[src/rtl/qclk_timed_trigger.sv]
// Timestamped command queue: holds commands until the qclk time base reaches
// their timestamp, then emits a one-cycle trigger; stale heads are dropped and counted.
module qclk_timed_trigger #(
    parameter int WIDTH      = 32,
    parameter int DATA_WIDTH = 16,
    parameter int DEPTH      = 4
) (
    input  logic                     clk,
    input  logic                     rst,
    input  logic [WIDTH-1:0]         qclk_in,
    input  logic                     qclk_load,
    input  logic                     flush,
    input  logic                     cmd_valid,
    output logic                     cmd_ready,
    input  logic [WIDTH-1:0]         cmd_time,
    input  logic [DATA_WIDTH-1:0]    cmd_data,
    output logic                     trig_valid,
    output logic [DATA_WIDTH-1:0]    trig_data,
    output logic [WIDTH-1:0]         trig_time,
    output logic                     late_pulse,
    output logic [15:0]              late_count,
    output logic [$clog2(DEPTH):0]   count,
    output logic                     empty
);
    localparam int AW    = $clog2(DEPTH);
    localparam int CNT_W = AW + 1;

    logic [WIDTH-1:0]      time_mem [DEPTH];
    logic [DATA_WIDTH-1:0] data_mem [DEPTH];

    logic [AW-1:0]         wr_ptr_q, wr_ptr_d;
    logic [AW-1:0]         rd_ptr_q, rd_ptr_d;
    logic [CNT_W-1:0]      count_q, count_d;
    logic                  trig_valid_q, trig_valid_d;
    logic [DATA_WIDTH-1:0] trig_data_q, trig_data_d;
    logic [WIDTH-1:0]      trig_time_q, trig_time_d;
    logic                  late_pulse_q, late_pulse_d;
    logic [15:0]           late_count_q, late_count_d;

    logic                  full, push, eval, fire, late, pop;
    logic [WIDTH-1:0]      head_time, diff;
    logic [DATA_WIDTH-1:0] head_data;

    assign full      = (count_q == CNT_W'(DEPTH));
    assign cmd_ready = !full && !flush && !rst;
    assign push      = cmd_valid && cmd_ready;

    assign head_time = time_mem[rd_ptr_q];
    assign head_data = data_mem[rd_ptr_q];

    // Modular difference read as signed keeps ordering correct across qclk rollover.
    assign diff = head_time - qclk_in;
    assign eval = (count_q != '0) && !flush && !qclk_load;
    assign fire = eval && (diff == '0);
    assign late = eval && diff[WIDTH-1];
    assign pop  = fire || late;

    always_ff @(posedge clk) begin
        if (push) begin
            time_mem[wr_ptr_q] <= cmd_time;
            data_mem[wr_ptr_q] <= cmd_data;
        end
    end

    always_comb begin
        wr_ptr_d     = wr_ptr_q;
        rd_ptr_d     = rd_ptr_q;
        count_d      = count_q;
        trig_valid_d = fire;
        late_pulse_d = late;
        trig_data_d  = trig_data_q;
        trig_time_d  = trig_time_q;
        late_count_d = late_count_q;

        if (flush) begin
            wr_ptr_d = '0;
            rd_ptr_d = '0;
            count_d  = '0;
        end else begin
            if (push) wr_ptr_d = wr_ptr_q + AW'(1);
            if (pop)  rd_ptr_d = rd_ptr_q + AW'(1);
            if (push && !pop)      count_d = count_q + CNT_W'(1);
            else if (!push && pop) count_d = count_q - CNT_W'(1);
        end

        if (fire) begin
            trig_data_d = head_data;
            trig_time_d = head_time;
        end
        if (late && (late_count_q != 16'hFFFF))
            late_count_d = late_count_q + 16'd1;
    end

    always_ff @(posedge clk) begin
        if (rst) begin
            wr_ptr_q     <= '0;
            rd_ptr_q     <= '0;
            count_q      <= '0;
            trig_valid_q <= 1'b0;
            trig_data_q  <= '0;
            trig_time_q  <= '0;
            late_pulse_q <= 1'b0;
            late_count_q <= '0;
        end else begin
            wr_ptr_q     <= wr_ptr_d;
            rd_ptr_q     <= rd_ptr_d;
            count_q      <= count_d;
            trig_valid_q <= trig_valid_d;
            trig_data_q  <= trig_data_d;
            trig_time_q  <= trig_time_d;
            late_pulse_q <= late_pulse_d;
            late_count_q <= late_count_d;
        end
    end

    assign trig_valid = trig_valid_q;
    assign trig_data  = trig_data_q;
    assign trig_time  = trig_time_q;
    assign late_pulse = late_pulse_q;
    assign late_count = late_count_q;
    assign count      = count_q;
    assign empty      = (count_q == '0);

endmodule
[config.mk]
export PLATFORM = ihp-sg13g2
export DESIGN_NAME = qclk_timed_trigger
export DESIGN_NICKNAME = d
export VERILOG_FILES = /design/src/rtl/qclk_timed_trigger.sv
export SDC_FILE = /design/constraint.sdc
export NUM_CORES = 1
export LEC_CHECK = 0
export CAP_MARGIN = 10
export CORE_MARGIN = 20
export CORE_UTILIZATION = 53
export DETAILED_ROUTE_END_ITERATION = 10
export DONT_BUFFER_PORTS = 1
export GPL_TIMING_DRIVEN = 0
export PLACE_DENSITY = 0.71
export REMOVE_ABC_BUFFERS = 1
export SLEW_MARGIN = 20
export SYNTH_ARGS = -nofsm -noshare
export SYNTH_HDL_FRONTEND = slang
export SYNTH_SLANG_ARGS = --single-unit
[constraint.sdc]
create_clock -name clk -period 4.5 [get_ports clk]
set_input_delay 0.45 -clock clk [delete_from_list [all_inputs] [get_ports clk]]
set_output_delay 0.45 -clock clk [all_outputs]
set_load 0.05 [all_outputs]
==> out/results.txt, run 1 <==
Synthesis Warnings - 1
routed length on Metal2 - 25000 um
Max VDD drop - 3.77 mV
ranking of synthesized cells by area - dfrbpq_1, mux2_1, mux4_1
Max Cap Violations - 0
Post-synth top flop - dfrbpq_1
CP endpoint kind - flop
largest net degree at the start of global routing - 69
WL final - 48900 um
Mapped Cells - 1209
port bufs - 0
status - finished, final reports clean
FF-to-FF path depth - 19
hold_sp - rst
Leak - 1250 nW
Max Buffers Root-to-Sink - 3
core area - 45900 um2
Metal4 Wirelength - 859 um
reg-to-reg endpoint - rd_ptr_q[0]
Die Span Y - 257 um
setup tns final - 0 ns
count leader, synth - dfrbpq_1
Routed Antenna Nets - 0
Avg Inst Size Synth - 20.7 um2
drt pass-1 iters - 4
CTS buffer count - 43
global-route wire length before repair - 72800 um
final setup vio count - 0
sequential share of the synthesized area - 52.3%
Worst Hold End - trig_time[13]
H-tree depth - 3
Final Hold Fails - 0
die extent in x - 257 um
crit-path max FO - 8
f_max - 0.241 GHz
Power Dens Cells - 219 nW/um2
number of remaining DRC errors - 0
wire per inst - 32.1 um
initial antenna violation count - 0
number of diodes - 0
period utilisation layout - 92.3%
Yosys reg bits - 267
via count - 9402
vias in the first global route - 9833
Slew @ Worst Pin - 0.903 ns
min Tclk post-route - 4.15 ns
hold depth - 1
Global Route Usage Sum - 9.64%
DR iter-0 viols - 333
clk sink count - 267
area grow syn2layout - 15.4%
Critical Path RT - 4.68 ns
Initial Utilization - 54.5%
Die ar. - 66200 um2
switching power - 1.12 mW
Max-Slew Margin vs Limit - 64.0%
CTS tree - done
max-slew violations - 0
area of the mapped netlist - 25000 um2
placement row count - 56
sequential power share - 54.7%
most frequent cells after synthesis - dfrbpq_1, mux2_1, nand2_1, a21oi_1, nor2_1
setup repair after global routing missed its margin - false
share of the synthesized area in the top cell type - 52.3%
clock power share - 34.6%
final weighted congestion in routability-driven placement - 0.499
fin worst setup slack - 0.347 ns
Clock Latency Late Sink - 0.30 ns
pins over their fanout limit - 0
layout cell share with drive strength beyond 1 - 5.11%
Yosys cell types - 37
total grt overflow - 0
Worst Setup Start Kind - flop
fill cell count - 2162
Tot Pwr - 6.31 mW
Metal3 wire length - 23100 um
HP Class - in -> reg
Setup Crit Path Kind - reg -> reg
combinational share of power - 10.7%
Root Buffer - buf_8
clock transition at the registers of the reported paths - 0.02 ns
Ports - 156
Sw Ratio - 17.8%
fin nets - 1605
critical path data arrival time - 4.33 ns
P_int - 5.18 mW
DP HPWL - 38100 um
top layer in use - Metal4
Final Skew - 0.00987 ns
r2r setup slk - 0.35 ns
Tapcells - 0
Place WS - -0.870 ns
Synth area leader - dfrbpq_1
via/cell ratio - 6.17
layout by cell type (no fill, tap or decap), types with 2 or more instances in the layout:
cell and count:
nand2b_1 23, mux2_1 203, and2_1 21, nor3_1 21
o21ai_1 42, inv_1 36, buf_8 12, buf_1 59
dfrbpq_1 266, nand3b_1 3, nor2b_1 22, buf_16 41
buf_2 14, nor2_1 61, and4_1 6, nand3_1 25
xor2_1 19, nand2_1 140, a21oi_1 80, and3_1 5
a22oi_1 7, nor4_2 3, mux4_1 48, or4_1 11
a221oi_1 10, xnor2_1 19, or2_1 10, or3_1 5
nand2_2 2, tiehi 267, a21o_1 12, nand4_1 21
buf_4 2, nor4_1 5
critical path, stage by stage, from the launching register on:
cell and delay [ns]:
dfrbpq_2 0.27, buf_8 0.15, buf_4 0.19, mux4_1 0.30, xor2_1 0.14, nor3_1 0.20
a221oi_1 0.19, or4_1 0.25, a221oi_1 0.22, o21ai_1 0.17, a221oi_1 0.26, or3_1 0.20
a221oi_1 0.12, or4_1 0.25, nor4_2 0.25, and2_1 0.22, buf_1 0.19, buf_2 0.19
or3_1 0.13, and3_1 0.13
cell type report:
| class | count | area, um2 | area share, % |
|---|---|---|---|
| clock buffers | 50 | 2070 | 7.18 |
| inverters | 36 | 196 | 0.679 |
| multi-input cells | 827 | 10900 | 37.9 |
| flip-flops and latches | 267 | 13100 | 45.3 |
| tie cells | 267 | 1940 | 6.71 |
| repair buffers | 78 | 655 | 2.27 |
flip-flops by register name (all words and copies together), names as in the netlist, 2 cells and up, named ones only:
signal      flops
data_mem       64
trig_time      32
late_count     16
trig_data      16
wr_ptr_q        2
rd_ptr_q        2
count           3
time_mem      128
power by group through the flow:
stage                     logic (mW)  registers (mW)  clock network [mW]
final                          0.676            3.45                2.18
after global routing           0.744            3.46                2.28
after CTS                      0.664            3.45                2.20
after detailed placement       0.655            3.48                   0
after global placement         0.654            3.48                   0
after floorplan                0.545            3.46                   0
metal layers:
metal | track usage, % | up-vias
Metal1 | - | 4910
Metal2 | 22.6 | 4390
Metal3 | 16.5 | 102
Metal4 | 0.0923 | 0
Metal5 | 0 | -
kinds of logic after synthesis:
kind of cell,share of synthesized area [%]
simple gates,13.5
flops,52.3
mux,22.0
compound gates,5.91
buf+inv,4.03
xor+xnor,2.20
other cells,0.0290
through the flow:
stage               hold slack [ns]  util [%]  instances  cell area, um2
CTS                           0.205      62.7       1519           28800
detailed placement            0.309      58.0       1465           26600
finish                        0.208      62.9       1525           28900
global placement              0.309      56.9       1397           26100
floorplan                     0.299         -       1397           26100
global route                  0.194      62.9       1525           28900
worst max path at each step:
stage | cells after the start | endpoint | slack (ns)
floorplan | 15 | flop | 0.03
CTS | 22 | trig_time[24] | 0.005
global placement | 5 | time_mem[0][7] | -1.94
detailed placement | 22 | trig_data[13] | -0.87
global route | 23 | rd_ptr_q[0] | 0.02
finish | 19 | rd_ptr_q[0] | 0.35
timing repair:
item	in CTS	in global routing
hold buffers	0	0
setup buffers	4	7
resized for setup	16	11
endpoints found under the setup margin	69	55
pin swaps	3	5
Power figures use the tool's default switching activity.
==> inputs of run 2 (changes only) <==
--- a/config.mk
+++ b/config.mk
@@ -7,12 +7,11 @@
 export LEC_CHECK = 0
 export CAP_MARGIN = 10
 export CORE_MARGIN = 20
-export CORE_UTILIZATION = 53
+export CORE_UTILIZATION = 36
 export DETAILED_ROUTE_END_ITERATION = 10
 export DONT_BUFFER_PORTS = 1
 export GPL_TIMING_DRIVEN = 0
-export PLACE_DENSITY = 0.71
-export REMOVE_ABC_BUFFERS = 1
+export PLACE_DENSITY = 0.52
 export SLEW_MARGIN = 20
 export SYNTH_ARGS = -nofsm -noshare
 export SYNTH_HDL_FRONTEND = slang
==> run 2 against run 1 <==
Against the previous run:
- clock power is essentially flat
- first-iteration DRC count increased by 14%
- sequential share of layout area fell by 1.0 points
- global-route usage is 1.8 points lower
- final cell count up 4.1%
- register-to-register slack is essentially flat
- worst hold slack improved by 0.053 ns
- non-clock buffer count increased by 62
- sequential power is essentially flat
- flip-flop and latch count did not move
- routed wire length up 13%
- worst setup slack got worse by 0.0021 ns
- critical endpoint is now trig_data[6]
==> out/results.txt, run 2 (same netlist as run 1, synthesis figures left out) <==
crit-path max FO - 8
Critical Path RT - 4.68 ns
status - finished, final reports clean
reg-to-reg endpoint - trig_data[6]
total grt overflow - 0
vias in the first global route - 10200
switching power - 1.17 mW
Initial Utilization - 36.5%
CTS buffer count - 43
port bufs - 0
CP max stage cell - a221oi_1
Power Dens Cells - 216 nW/um2
critical path data arrival time - 4.33 ns
number of diodes - 0
P_int - 5.20 mW
via count - 9540
fin worst setup slack - 0.345 ns
fin nets - 1667
area grow syn2layout - 18.0%
most frequent cells in the layout - dfrbpq_1, tiehi, mux2_1
DR iter-0 viols - 379
Root Buffer - buf_8
Tapcells - 0
Max Cap Violations - 0
HP Class - in -> reg
final setup vio count - 0
WL final - 55200 um
max incr delay on CP - 0.24 ns
Slew @ Worst Pin - 0.800 ns
drt pass-1 iters - 5
core area - 68600 um2
Ports - 156
Die Span Y - 304 um
layout cell share with drive strength beyond 1 - 6.11%
Post-Place Cell Area - 27300 um2
H-tree depth - 3
Final Skew - 0.0147 ns
Max Buffers Root-to-Sink - 3
CP endpoint kind - flop
Global Route Usage Sum - 7.81%
largest reg by FF count - time_mem
fill cell count - 4026
wire per inst - 34.8 um
Max VDD drop - 5.95 mV
combinational share of power - 11.2%
Routed Antenna Nets - 0
clock transition at the registers of the reported paths - 0.03 ns
largest net degree at the start of global routing - 9
DP HPWL - 44400 um
initial antenna violation count - 0
via/cell ratio - 6.01
Max-Slew Margin vs Limit - 68.1%
CP Capture Point - trig_data[6]
global-route wire length before repair - 80700 um
pins over their fanout limit - 0
clock power share - 34.7%
Worst Setup Start Kind - flop
sequential power share - 54.1%
placement row count - 69
Setup Crit Path Kind - reg -> reg
Leak - 2610 nW
die extent in x - 304 um
min Tclk post-route - 4.16 ns
f_max - 0.241 GHz
post-route design area - 29500 um2
final weighted congestion in routability-driven placement - 0.530
Tot Pwr - 6.37 mW
period utilisation layout - 92.3%
FF-to-FF path depth - 27
clk sink count - 267
hold_sp - cmd_time[7]
max FFs per register - 128
Final Hold Fails - 0
Sw Ratio - 18.3%
Clock Latency Late Sink - 0.32 ns
CTS Hold Buffers Added - 0
Die ar. - 92200 um2
Place WS - -0.882 ns
setup tns final - 0 ns
max-slew violations - 0
Fin Hold WS - 0.261 ns
CTS tree - done
number of remaining DRC errors - 0
r2r setup slk - 0.34 ns
run 2: cell count changes in the layout (fill, tap and decap cells not counted), sizes merged:
cell and change:
buf +62
run 2: worst max-delay path: cells and delay by family, from the launching register on:
family	cells	cell delay, ns
AO/OA/AOI/OAI	6	1.02
buffers and inverters	11	1.59
flip-flops	1	0.17
multiplexers	1	0.23
AND/OR/NAND/NOR	9	1.01
run 2: cell type report:
cell class	instances	area, um2	area share [%]
flip-flops and latches	267	13100	44.3
tie cells	267	1940	6.56
plain buffers	78	813	2.75
multi-input cells	827	10900	37.0
inverters	36	196	0.663
clock buffers	50	2070	7.01
repair buffers	62	506	1.71
run 2: how the worst min path moves through the flow:
stage	endpoint	slack (ns)	cells after the start
global placement	time_mem[0][2]	0.31	1
global route	time_mem[3][8]	0.21	1
CTS	time_mem[3][8]	0.22	1
floorplan	data_mem[0][15]	0.30	1
detailed placement	time_mem[1][12]	0.31	1
finish	time_mem[0][7]	0.26	1
run 2: timing repair:
item	CTS	global route
pin swaps	1	5
endpoints found under the hold margin	0	0
endpoints found under the setup margin	70	46
setup buffers	3	7
gates resized for setup	6	8
run 2: layer usage:
metal	wire [um]	vias up	GRT usage, %
Metal3	26200	101	13.4
Metal5	0	-	0
Metal4	965	0	0.0969
Metal2	28100	4400	18.2
Metal1	-	5039	-
run 2: stage by stage:
stage / instances / utilization (%)
final: 1587 / 43.1
after global routing: 1587 / 43.1
after CTS: 1580 / 42.9
after detailed placement: 1527 / 39.8
after global placement: 1475 / 39.3
after floorplan: 1475 / -
run 2: power by group through the flow:
stage | registers (mW) | logic [mW] | clock network (mW)
global route | 3.46 | 0.787 | 2.32
detailed placement | 3.48 | 0.698 | 0
CTS | 3.45 | 0.704 | 2.24
global placement | 3.48 | 0.685 | 0
finish | 3.45 | 0.711 | 2.21
floorplan | 3.46 | 0.561 | 0
==> inputs of run 3 (changes only) <==
--- a/config.mk
+++ b/config.mk
@@ -8,6 +8,7 @@
 export CAP_MARGIN = 10
 export CORE_MARGIN = 20
 export CORE_UTILIZATION = 36
+export CTS_BUF_LIST = sg13g2_buf_16
 export DETAILED_ROUTE_END_ITERATION = 10
 export DONT_BUFFER_PORTS = 1
 export GPL_TIMING_DRIVEN = 0
==> run 3 against run 2 <==
Against the previous run:
- clock power is 8% higher
- worst hold slack better by 0.048 ns
- sequential power hardly changed
- sequential share of layout area is 0.29 points lower
- flip-flop and latch count stayed put
- core utilization is 0.29 points higher
- via count hardly changed
- combinational power hardly changed
- first-iteration DRC count is 4.2% lower
==> out/results.txt, run 3 (same netlist as run 1, synthesis figures left out) <==
CTS Hold Buffers Added - 0
Max Buffers Root-to-Sink - 3
FF-to-FF path depth - 27
period utilisation layout - 91.8%
Leak - 2610 nW
Max Cap Violations - 0
DP Cell Count - 1527
Critical Path RT - 4.63 ns
most frequent cells in the layout - dfrbpq_1, tiehi, mux2_1
CTS tree - done
Tapcells - 0
Sw Ratio - 18.2%
Post-Place Cell Area - 27300 um2
Routed Antenna Nets - 0
Initial Utilization - 36.5%
setup tns final - 0 ns
crit-path max FO - 8
clock power share - 36.4%
HP Class - in -> reg
Power Dens Cells - 220 nW/um2
sequential power share - 52.7%
layout cell share with drive strength beyond 1 - 6.11%
final setup vio count - 0
clk sink count - 267
wire per inst - 34.8 um
Slew @ Worst Pin - 0.808 ns
Clock Latency Late Sink - 0.27 ns
Layout Utilization - 43.3%
area grow syn2layout - 18.8%
largest net degree at the start of global routing - 9
reg-to-reg endpoint - trig_data[6]
critical path data arrival time - 4.27 ns
via/cell ratio - 6.01
WL final - 55200 um
total grt overflow - 0
P_int - 5.35 mW
Final Skew - 0.00867 ns
max incr delay on CP - 0.25 ns
hold depth - 1
Max VDD drop - 7.13 mV
drt pass-1 iters - 5
hold_sp - cmd_time[7]
placement row count - 69
status - finished, final reports clean
Max-Slew Margin vs Limit - 67.8%
CP max stage cell - a221oi_1
DP HPWL - 44400 um
Root Buffer - buf_16
Die ar. - 92200 um2
post-route design area - 29700 um2
port bufs - 0
core area - 68600 um2
Ports - 156
switching power - 1.19 mW
vias in the first global route - 10200
Place WS - -0.882 ns
Worst Setup Start Kind - flop
final weighted congestion in routability-driven placement - 0.530
f_max - 0.242 GHz
max FFs per register - 128
combinational share of power - 10.9%
DR iter-0 viols - 363
Global Route Usage Sum - 7.82%
CTS buffer count - 43
number of remaining DRC errors - 0
pins over their fanout limit - 0
Setup Crit Path Kind - reg -> reg
non-filler cells in the finished layout - 1587
H-tree depth - 3
min Tclk post-route - 4.13 ns
CP endpoint kind - flop
via count - 9532
Final Hold Fails - 0
fin nets - 1667
Worst Hold End - time_mem[0][7]
number of diodes - 0
clock transition at the registers of the reported paths - 0.03 ns
largest reg by FF count - time_mem
r2r setup slk - 0.37 ns
initial antenna violation count - 0
Die Span Y - 304 um
max-slew violations - 0
fin worst setup slack - 0.367 ns
global-route wire length before repair - 80700 um
die extent in x - 304 um
-- run 3: cell count changes in the layout (fill, tap and decap cells not counted) --
| cell | change |
|---|---|
| buf_8 | -9 |
| buf_16 | +9 |
-- run 3: critical path, delay by kind of cell, from the launching register on --
family          cells  cell delay [ns]
simple gates        9             0.99
compound gates      6             1.03
mux                 1             0.23
buf+inv            11             1.58
flops               1             0.17
-- run 3: per-stage QoR --
stage / hold WS (ns) / total power, mW
global placement: 0.308 / 4.16
global route: 0.253 / 6.74
CTS: 0.263 / 6.57
detailed placement: 0.310 / 4.17
finish: 0.309 / 6.55
floorplan: 0.299 / 4.02
-- run 3: area by class of cell --
cell class                 instances  area, um2
buffer                            78        813
sequential                       267      13100
inverter                          36        196
timing repair buffer              62        506
fill                            4008      38900
clock buffer                      50       2270
tie                              267       1940
multi-input combinational        827      10900
-- run 3: timing repair --
action / 4_1_cts / 5_1_grt
endpoints found under the setup margin: 70 / 46
setup buffers: 3 / 7
resized for setup: 6 / 8
pin swaps: 1 / 5
hold endpoints to repair: 0 / 0
-- run 3: worst max-delay path by stage --
stage | from | to | slack [ns] | cells past startpoint
floorplan | flop | flop | 1.41 | 21
global placement | flop | trig_data[5] | 0.64 | 21
detailed placement | flop | trig_data[6] | -0.88 | 26
CTS | flop | trig_data[15] | 0.002 | 27
global route | flop | trig_data[6] | -0.0003 | 27
finish | flop | trig_data[6] | 0.37 | 27
-- run 3: routing by layer --
layer	wire (um)	GRT usage, %
Metal2	28100	18.3
Metal3	26200	13.4
Metal4	933	0
Metal5	0	0
-- run 3: power by group through the flow --
stage	registers (mW)	logic, mW	clock network [mW]
5_1_grt	3.46	0.788	2.50
3_3_place_gp	3.48	0.685	0
3_5_place_dp	3.48	0.698	0
6_report	3.45	0.711	2.38
2_1_floorplan	3.46	0.561	0
4_1_cts	3.45	0.704	2.41
